### config.mk
export PLATFORM = asap7
export DESIGN_NAME = dpsram_bw
export DESIGN_NICKNAME = d
export VERILOG_FILES = /design/src/rtl/dpsram_bw.sv
export SDC_FILE = /design/constraint.sdc
export NUM_CORES = 1
export LEC_CHECK = 0
export ABC_AREA = 1
export BUFFER_PORTS_ARGS = -buffer_cell BUFx2_ASAP7_75t_R
export CORE_MARGIN = 1
export CORE_UTILIZATION = 45
export CORNER = BC
export DETAILED_ROUTE_END_ITERATION = 10
export PLACE_DENSITY_LB_ADDON = 0.2
export SLEW_MARGIN = 15
export SYNTH_ARGS = -nofsm -noshare
export SYNTH_HDL_FRONTEND = slang
export SYNTH_SLANG_ARGS = --single-unit
### constraint.sdc
# times in ps, capacitances in fF
create_clock -name clk -period 480 [get_ports clk]
set_clock_uncertainty 10 [all_clocks]
set_input_delay 72 -clock clk [delete_from_list [all_inputs] [get_ports clk]]
set_output_delay 72 -clock clk [all_outputs]
set_load 5 [all_outputs]
### src/rtl/dpsram_bw.sv
// dpsram_bw: true dual-port SRAM with byte write enables and a power-up
// clear sweep.
//
// After rst_n releases, the FSM spends DEPTH cycles in INIT writing zero to
// every word (init_busy=1, port accesses ignored). It then moves to READY,
// where both ports accept one access per cycle with no stalls.
//   - Reads are read-before-write: a read of a word written in the same cycle
//     returns the old contents.
//   - When both ports write the same word, port A owns the overlapping bytes.
//   - An overlapping same-address dual write pulses coll and bumps the
//     saturating coll_cnt.
//
// Optional feature: define DPSRAM_OUT_REG_EN to add an output register
// stage. Read latency then becomes 2 cycles instead of 1; collision
// reporting is unaffected.
//
// Ports:
//   clk, rst_n            clock, async active-low reset
//   cs_x, we_x            chip select, 1=write 0=read          (x = a, b)
//   be_x [WIDTH/8]        byte write enables
//   ad_x [DEPTH_LOG]      word address
//   wd_x [WIDTH]          write data
//   rd_x [WIDTH]          read data, held between reads
//   rvalid_x              one-cycle pulse marking fresh rd_x
//   init_busy             high while the clear sweep runs
//   coll                  one-cycle pulse on a byte-overlapping dual write
//   coll_cnt [8]          saturating collision count
module dpsram_bw #(
   parameter int DEPTH     = 8,
   parameter int WIDTH     = 32,
   parameter int DEPTH_LOG = $clog2(DEPTH)
) (
   input  logic                 clk,
   input  logic                 rst_n,
   input  logic                 cs_a,
   input  logic                 we_a,
   input  logic [WIDTH/8-1:0]   be_a,
   input  logic [DEPTH_LOG-1:0] ad_a,
   input  logic [WIDTH-1:0]     wd_a,
   output logic [WIDTH-1:0]     rd_a,
   output logic                 rvalid_a,
   input  logic                 cs_b,
   input  logic                 we_b,
   input  logic [WIDTH/8-1:0]   be_b,
   input  logic [DEPTH_LOG-1:0] ad_b,
   input  logic [WIDTH-1:0]     wd_b,
   output logic [WIDTH-1:0]     rd_b,
   output logic                 rvalid_b,
   output logic                 init_busy,
   output logic                 coll,
   output logic [7:0]           coll_cnt
);

   localparam int NB = WIDTH / 8;

   typedef enum logic {INIT, READY} state_t;

   state_t               state, state_nx;
   logic [DEPTH_LOG-1:0] ptr, ptr_nx;
   logic                 clr_en;

   logic [WIDTH-1:0] mem [DEPTH];

   logic wr_a, wr_b, re_a, re_b, coll_hit;

   // State register
   always_ff @(posedge clk or negedge rst_n) begin
      if (!rst_n) begin
         state <= INIT;
         ptr   <= '0;
      end else begin
         state <= state_nx;
         ptr   <= ptr_nx;
      end
   end

   // Next-state logic
   always_comb begin
      state_nx = state;
      ptr_nx   = ptr;
      clr_en   = 1'b0;
      case (state)
         INIT: begin
            clr_en = 1'b1;
            if (ptr == DEPTH_LOG'(DEPTH - 1)) begin
               state_nx = READY;
               ptr_nx   = '0;
            end else begin
               ptr_nx = ptr + 1'b1;
            end
         end
         READY: ;
         default: state_nx = INIT;
      endcase
   end

   assign init_busy = (state == INIT);

   assign wr_a     = (state == READY) && cs_a && we_a;
   assign wr_b     = (state == READY) && cs_b && we_b;
   assign re_a     = (state == READY) && cs_a && !we_a;
   assign re_b     = (state == READY) && cs_b && !we_b;
   assign coll_hit = wr_a && wr_b && (ad_a == ad_b) && (|(be_a & be_b));

   // Memory array (no reset; contents are cleared by the INIT sweep).
   // Port B bytes are scheduled first so that the later port A assignment
   // wins on overlapping bytes of the same word.
   always_ff @(posedge clk) begin
      if (clr_en) begin
         mem[ptr] <= '0;
      end else begin
         for (int unsigned i = 0; i < NB; i++) begin
            if (wr_b && be_b[i]) mem[ad_b][i*8 +: 8] <= wd_b[i*8 +: 8];
            if (wr_a && be_a[i]) mem[ad_a][i*8 +: 8] <= wd_a[i*8 +: 8];
         end
      end
   end

   // First read stage: capture pre-write contents (read-before-write).
   logic [WIDTH-1:0] rq_a, rq_b;
   logic             rv_a, rv_b;

   always_ff @(posedge clk or negedge rst_n) begin
      if (!rst_n) begin
         rq_a <= '0;
         rq_b <= '0;
         rv_a <= 1'b0;
         rv_b <= 1'b0;
      end else begin
         rv_a <= re_a;
         rv_b <= re_b;
         if (re_a) rq_a <= mem[ad_a];
         if (re_b) rq_b <= mem[ad_b];
      end
   end

`ifdef DPSRAM_OUT_REG_EN
   // Second stage only loads on a completing read so rd holds otherwise.
   always_ff @(posedge clk or negedge rst_n) begin
      if (!rst_n) begin
         rd_a     <= '0;
         rd_b     <= '0;
         rvalid_a <= 1'b0;
         rvalid_b <= 1'b0;
      end else begin
         rvalid_a <= rv_a;
         rvalid_b <= rv_b;
         if (rv_a) rd_a <= rq_a;
         if (rv_b) rd_b <= rq_b;
      end
   end
`else
   assign rd_a     = rq_a;
   assign rd_b     = rq_b;
   assign rvalid_a = rv_a;
   assign rvalid_b = rv_b;
`endif

   // Collision reporting
   always_ff @(posedge clk or negedge rst_n) begin
      if (!rst_n) begin
         coll     <= 1'b0;
         coll_cnt <= '0;
      end else begin
         coll <= coll_hit;
         if (coll_hit && (coll_cnt != 8'hFF)) coll_cnt <= coll_cnt + 8'd1;
      end
   end

endmodule
# Yosys cells after proc, flatten, opt, wreduce, memory -nomap -nowiden
# Memory sizes are Yosys's and may differ from the RTL's. A register that Yosys moved wholly into a read port is not among the register bits.
# Index checks and enable logic that the tools add are counted.
[word_totals]
regBits = 15
mem_bits_rw = 256
inputBits = 84
wordCells = 69
n_memories = 1
[op_classes]
n_addsub = 2
n_eq_ne = 3
mux = 31
n_bitwise = 2
reduce_logical = 24
[memory_table]
columns = ["memory", "depth", "word_bits", "read_ports", "rd_ports_with_merged_regs", "write_ports", "line_no", "rtl"]
rows = [
  ["mem", 8, 32, 2, 2, 2, "62", "logic [WIDTH-1:0] mem [DEPTH];"],
]
[op_table]
columns = ["operator", "count"]
rows = [
  ["$mux 32", 1],
  ["$reduce_or 32->1", 1],
  ["$mux 1", 27],
  ["$logic_and 1x1->1", 18],
  ["$add 8x1->8 const B", 1],
  ["$ne 8x8->1 const B", 1],
  ["$mux 3", 2],
  ["$and 4x4->4", 1],
  ["$logic_not 1->1", 4],
  ["$mux 4", 1],
  ["$reduce_or 4->1", 1],
  ["$add 3x1->3 const B", 1],
  ["$eq 3x3->1", 1],
  ["$eq 3x3->1 const B", 1],
  ["$not 1->1", 1],
]

# Depth between registers and ports, before layout
# Gate-level depths: netlist of the first run.
[depth]
ltp_word = 8
ltp_mapped = 13
mapped_depth_nobuf = 10

# Worst setup path before layout of the first run
# No wires, ideal clock.
[synth_path]
path_kind = "in2reg"
from = "input ad_a[2]"
to = "memory mem[7][16]"
arrival_time_ps = 298.7
t_required_ps = 459.0
slack_ps = 160.3
stages = 10
path_buffers = 3
cell_sequence = "BUFx2 -> AND3x1 -> BUFx3 -> INVx1 -> BUFx2 -> NOR2x1 -> INVx1 -> OAI21x1 -> NOR2x1 -> NOR2x1"
[synth_rtl]
columns = ["element", "line_no", "rtl"]
rows = [
  ["start: declaration", "38", "input logic [DEPTH_LOG-1:0] ad_a,"],
  ["end: declaration", "62", ""],
]

==> reports/results.txt, run 1 <==
Status = complete, no violations
Critical path required time = 534 ps
IO Port Bufs = 159
Routed M3 length = 4.931 mm
Area delta synth->final = 6.761%
Highest Signal Layer = M7
Crit path cell chain = INVx3 -> NAND2x2 -> AOI211x1 -> INVx1 -> NAND2x2 -> OAI21x1 -> NAND3x1 -> OAI21x1 -> NOR2x1 -> NOR2x1
Sequential cell area fraction in the yosys report = 30.43%
Max-slew headroom = 19.35%
CTS tree = built
Worst R2R Start = state
Worst-margin pin slew = 258.1 ps
Routability cong. = 0.5953
Vias in the first global route = 24280
Via count = 27500
H-tree levels = 1
Capturing point of the worst reg2reg path = mem[7][21]
# diodes = 0
Cts hold-fix bufs = 0
Avg Vias per Cell = 7.925
Final min period = 417.2 ps
M2 WL = 3.753 mm
Final setup viols = 0
Slowest stage cell, crit path = DFFASRHQNx1
Yosys top cell area share = 21.72%
Unrepaired setup endpoints after global routing = false
CP Class = reg2reg
Routed WL per cell = 2.970 um
Leakage = 217.5 nW
Resize count post-CTS = 0
Gr usage total = 13.88%
Die ar. = 878.4 um2
Achievable Freq = 2397 MHz
DRT iter0 DRCs = 560
Root Driver = BUFx8
CTS Buf Count = 20
Core Rows = 102
Post-Route Setup TNS = 0 ps
FF-to-FF setup slack = 63 ps
Final net count = 3284
Grt total ovfl = 0
Tot Pwr = 3.694 mW
Largest net degree at the start of global routing = 129
Worst setup margin = 62.79 ps
Type of origin of the critical path = flop
Initial Util = 45.23%
Synthesized area = 343.8 um2
Netlist cell types = 37
First-pass GRT wire length = 14.72 mm
Worst Hold Class = in2async
Synthesized instance count = 3050
Design Area, Final = 367.0 um2
Mean post-synth cell area = 0.1127 um2
Final slew viol count = 0
CTS clk-pin slew, worst paths = 15 ps
Hpwl dp = 6.800 mm
Worst-Skew Late Latency = 72 ps
# IOs = 160
Worst EP arrival = 471 ps
Asr flop ratio synth = 23.58%
Core area = 759.9 um2
Max FO, Critical Path = 13
Crit. End Element = flop
Max-cap violations = 0
WL final = 10.31 mm
Pwr Density = 10060 nW/um2
DP Area = 358.4 um2
FF+latch count, synth = 335
Share of layout cells above drive strength 1 = 11.79%
Max VDD drop = 3.793 mV
Ys flop type = DFFHQNx1
Slowest stage delay, CP = 67 ps
First-pass iteration count of the detailed router = 4
Ys Warns = 1
Sink Count = 335
Final worst-path cycle share = 86.92%
M4 Wirelength = 1.250 mm
Pre-CTS setup slack = 53.89 ps
Synth area leaders = DFFHQNx1 22%, NOR2x1 16%, AO21x1 13%, NAND2x1 10%, DFFASRHQNx1 8.7%
Leading area contributor after synthesis = DFFHQNx1
Setup bufs post-CTS = 0
Final hold violations = 0
Die Span Y = 29.64 um
DR DRC count = 0
Count of antenna-violating nets left after detailed routing = 0
Deepest clock path buffer count = 3
Die W = 29.64 um
Worst reg2reg path depth = 10
sequential cells by signal (all words and copies together) (netlist names):
register,cells
mem,256
rd_a,32
rd_b,32
coll_cnt,8
ptr,3
coll,1
rvalid_a,1
rvalid_b,1
state,1
synthesized netlist by cell type (2+ instances only):
library cell  instances
NOR2x1              644
AO21x1              527
NAND2x1             411
INVx1               390
DFFHQNx1            256
AOI21x1             201
BUFx2               131
DFFASRHQNx1          79
OA21x2               58
AND3x1               52
AOI22x1              51
OAI21x1              45
AND2x2               39
OAI22x1              32
NAND3x1              25
AND5x1               19
OA211x2              11
BUFx6f                9
OA22x2                9
XOR2x2                8
AND4x1                7
NAND3x2               7
AOI221x1              5
NOR3x1                5
AO22x1                4
BUFx3                 4
NOR2x2                4
XNOR2x2               4
AO32x1                2
AOI211x1              2
INVx2                 2
OR2x2                 2
metal layers:
layer | global-route usage [%] | up-vias
M3 | 28.35 | 2004
M1 | - | 10070
M6 | 0.07152 | 6
M2 | 32.82 | 15140
M7 | 0 | -
M5 | 2.990 | 17
M4 | 3.296 | 259
critical path: cells and delay by family (launching register included):
kind	cells	cell delay (ps)
flops	1	67
buf+inv	2	40
compound gates	3	141
simple gates	5	142
how the worst max path moves through the flow:
stage                       start    endpoint  slack, ps  cells after the start
after floorplan           ad_a[2]  mem[7][16]        160                     10
after global placement    ad_a[0]  mem[6][11]         63                      9
after detailed placement  ad_a[0]  mem[6][24]         54                      9
after CTS                   state  mem[7][21]         76                     10
after global routing        state  mem[7][21]         54                     10
final                       state  mem[7][21]         63                     10
power by group:
| part | leakage, nW | internal, mW | switching (mW) |
|---|---|---|---|
| registers | 49.3 | 1.42 | 0.161 |
| logic | 160 | 0.478 | 0.745 |
| clock network | 8.37 | 0.472 | 0.416 |
| total | 218 | 2.37 | 1.32 |
through the flow:
stage                     cells  hold slack [ps]  util (%)
final                      3470            4.745     48.29
after global routing       3470            2.889     48.29
after CTS                  3470            1.357     48.29
after detailed placement   3434            27.36     47.16
after global placement     3434            26.98     47.16
after floorplan            3128            25.93         -
layout make-up:
cell class	instances	area [um2]
clock buffer	29	7.873
clock inverter	7	0.7144
fill	4112	392.9
inverter	393	17.29
multi-input combinational	2177	210.7
sequential	335	104.6
tap	256	7.465
tie	79	3.455
timing repair buffer	194	14.89
layout by cell type, fill, tap and decap left out, drive strengths merged:
master | Yosys | routed
AND4 | 7 | 7
XNOR2 | 4 | 4
OAI21 | 45 | 45
DFFHQN | 256 | 256
AO22 | 4 | 4
OR2 | 2 | 2
BUF | 144 | 223
AO32 | 2 | 2
NAND3 | 32 | 32
AOI221 | 5 | 5
OA211 | 11 | 11
AND5 | 19 | 19
OA22 | 9 | 9
AOI21 | 201 | 201
OAI22 | 32 | 32
AO21 | 527 | 527
AND3 | 52 | 52
AOI211 | 2 | 2
AND2 | 39 | 39
AOI22 | 51 | 51
NAND2 | 412 | 412
OR4 | 1 | 1
XOR2 | 8 | 8
INV | 393 | 400
TIEHI | 1 | 79
AO221 | 1 | 1
DFFASRHQN | 79 | 79
OA21 | 58 | 58
NOR3 | 5 | 5
NOR2 | 648 | 648
logic make-up (layout without fill, tap and decap cells):
group                     after synthesis  after routing  share of synthesized area [%]
and+or+nand+nor                      1217           1217                          32.30
AOI/OAI and AO/OA                     948            948                          28.42
buffers and inverters                 537            623                          8.279
DFF                                   335            335                          30.43
xor gates and xnor gates               12             12                         0.5599
other                                   1             79                        0.01272
(Power assumes the default switching activity.)
==> inputs of run 2 (changes only) <==
--- a/config.mk
+++ b/config.mk
@@ -7,8 +7,9 @@
 export LEC_CHECK = 0
 export ABC_AREA = 1
 export BUFFER_PORTS_ARGS = -buffer_cell BUFx2_ASAP7_75t_R
+export CORE_ASPECT_RATIO = 1.2
 export CORE_MARGIN = 1
-export CORE_UTILIZATION = 45
+export CORE_UTILIZATION = 55
 export CORNER = BC
 export DETAILED_ROUTE_END_ITERATION = 10
 export PLACE_DENSITY_LB_ADDON = 0.2
==> run 2 against run 1 <==
Compared with the run above:
- final cell count down 1.6%
- fmax shrank 1.4%
- die area down 17%
- non-clock buffer count is the same
- flip-flop and latch count did not move
- register-to-register slack got worse by 6 ps
- sequential power about the same
- global-route usage grew 2.3 points
- clock-buffer cell count decreased by 3
- clock power fell by 12%
==> reports/results.txt, run 2 (synthesized netlist as in run 1, its figures left out) <==
Deepest clock path buffer count = 3
Via count = 27490
Die Span Y = 29.39 um
FILL cells = 3477
IO Port Bufs = 159
H-tree levels = 1
Register area = 104.6 um2
Max VDD drop = 3.646 mV
Post-Route Setup TNS = 0 ps
Hpwl dp = 6.732 mm
Unrepaired setup endpoints after global routing = false
Max-cap violations = 0
CP Class = reg2reg
Finished Layout Cells = 3413
CTS Buf Count = 19
M2 WL = 3.192 mm
Worst-Skew Late Latency = 71 ps
Max-slew headroom = 22.43%
Final worst-path cycle share = 88.18%
Cts hold-fix bufs = 0
Worst-margin pin slew = 248.2 ps
# diodes = 0
Worst reg2reg path depth = 10
CTS tree = built
Sink Count = 335
Initial Util = 55.32%
Design Area, Final = 363.8 um2
Multi-input logic area = 210.7 um2
Critical path launch point = state
Largest registers = mem x256, rd_a x32, rd_b x32
DRT iter0 DRCs = 606
Achievable Freq = 2363 MHz
Area delta synth->final = 5.836%
Core Rows = 101
WL final = 10.02 mm
Vias in the first global route = 24550
Worst R2R Start = state
Share of layout cells above drive strength 1 = 11.68%
Slowest stage delay, CP = 71 ps
Worst EP arrival = 480 ps
FF-to-FF setup slack = 57 ps
Reg with most FFs = mem
Post-layout util = 58.54%
Core area = 621.4 um2
Leakage = 215.7 nW
Count of antenna-violating nets left after detailed routing = 0
Largest register FFs = 256
CP Depth = 10
Max FO, Critical Path = 12
Crit path cell chain = INVx3 -> NAND2x2 -> AOI211x1 -> INVx2 -> NAND2x1 -> OAI21x1 -> NAND3x1 -> OAI21x1 -> NOR2x1 -> NOR2x1
Placed instance count = 3380
Final setup viols = 0
First-pass iteration count of the detailed router = 5
Die ar. = 729.4 um2
Critical path required time = 537 ps
Final hold violations = 0
Worst Hold Class = in2async
Root Driver = BUFx8
M4 Wirelength = 1.287 mm
Final min period = 423.3 ps
Routability cong. = 0.6146
Die W = 24.82 um
DR DRC count = 0
Final net count = 3283
Avg Vias per Cell = 8.056
Status = complete, no violations
Commonest cells after routing, fill and taps aside = 644 x NOR2x1, 527 x AO21x1, 411 x NAND2x1, 388 x INVx1, 256 x DFFHQNx1
Routed WL per cell = 2.936 um
# IOs = 160
Largest net degree at the start of global routing = 129
Setup bufs post-CTS = 0
CTS clk-pin slew, worst paths = 19 ps
Crit path buf inv count = 2
Resize count post-CTS = 0
First-pass GRT wire length = 14.46 mm
Final slew viol count = 0
Top delay family on crit path = compound AO/OA/AOI/OAI gates
Crit. End Element = flop
Most common cell after layout, fill and taps aside = NOR2x1
Gr usage total = 16.15%
Grt total ovfl = 0
Type of origin of the critical path = flop
Slowest stage cell, crit path = DFFASRHQNx1
Routed M3 length = 5.140 mm
DP Area = 356.7 um2
Pwr Density = 9862 nW/um2
Tot Pwr = 3.588 mW
-- run 2: cell count changes in the layout (fill, tap and decap cells not counted), sizes merged --
cell	delta
BUF	-3
-- run 2: worst paths after layout --
kind                                    end
worst max-delay path             mem[7][27]
worst min-delay path               rd_b[12]
worst max register to register   mem[7][27]
worst min register to register  coll_cnt[7]
max in group asynchronous           rd_b[5]
min in group clk                 mem[4][25]
-- run 2: final cells by class --
class,instances,area share [%]
Clock buffer,26,1.795
Clock inverter,7,0.1563
Inverter,393,4.753
Multi-Input combinational cell,2177,57.90
Sequential cell,335,28.75
Tap cell,202,1.619
Tie cell,79,0.9498
Timing Repair Buffer,194,4.076
-- run 2: through the flow --
step	worst slack, ps	hold WS, ps
after detailed placement	63.12	28.02
after floorplan	160.3	25.93
after global routing	54.49	15.00
after CTS	71.96	17.04
after global placement	70.87	26.84
final	56.74	15.06
-- run 2: routing by layer --
| metal | share of wire (%) | global-route usage [%] | vias to the layer above |
|---|---|---|---|
| M7 | 0.28 | 0.4122 | - |
| M6 | 0.040 | 0.05943 | 8 |
| M5 | 3.7 | 3.833 | 10 |
| M4 | 13 | 3.062 | 277 |
| M3 | 51 | 35.69 | 2209 |
| M2 | 32 | 35.15 | 14920 |
| M1 | - | - | 10070 |
-- run 2: report_power, final --
| part | internal [mW] | switching (mW) |
|---|---|---|
| registers | 1.42 | 0.163 |
| logic | 0.477 | 0.746 |
| clock network | 0.385 | 0.392 |
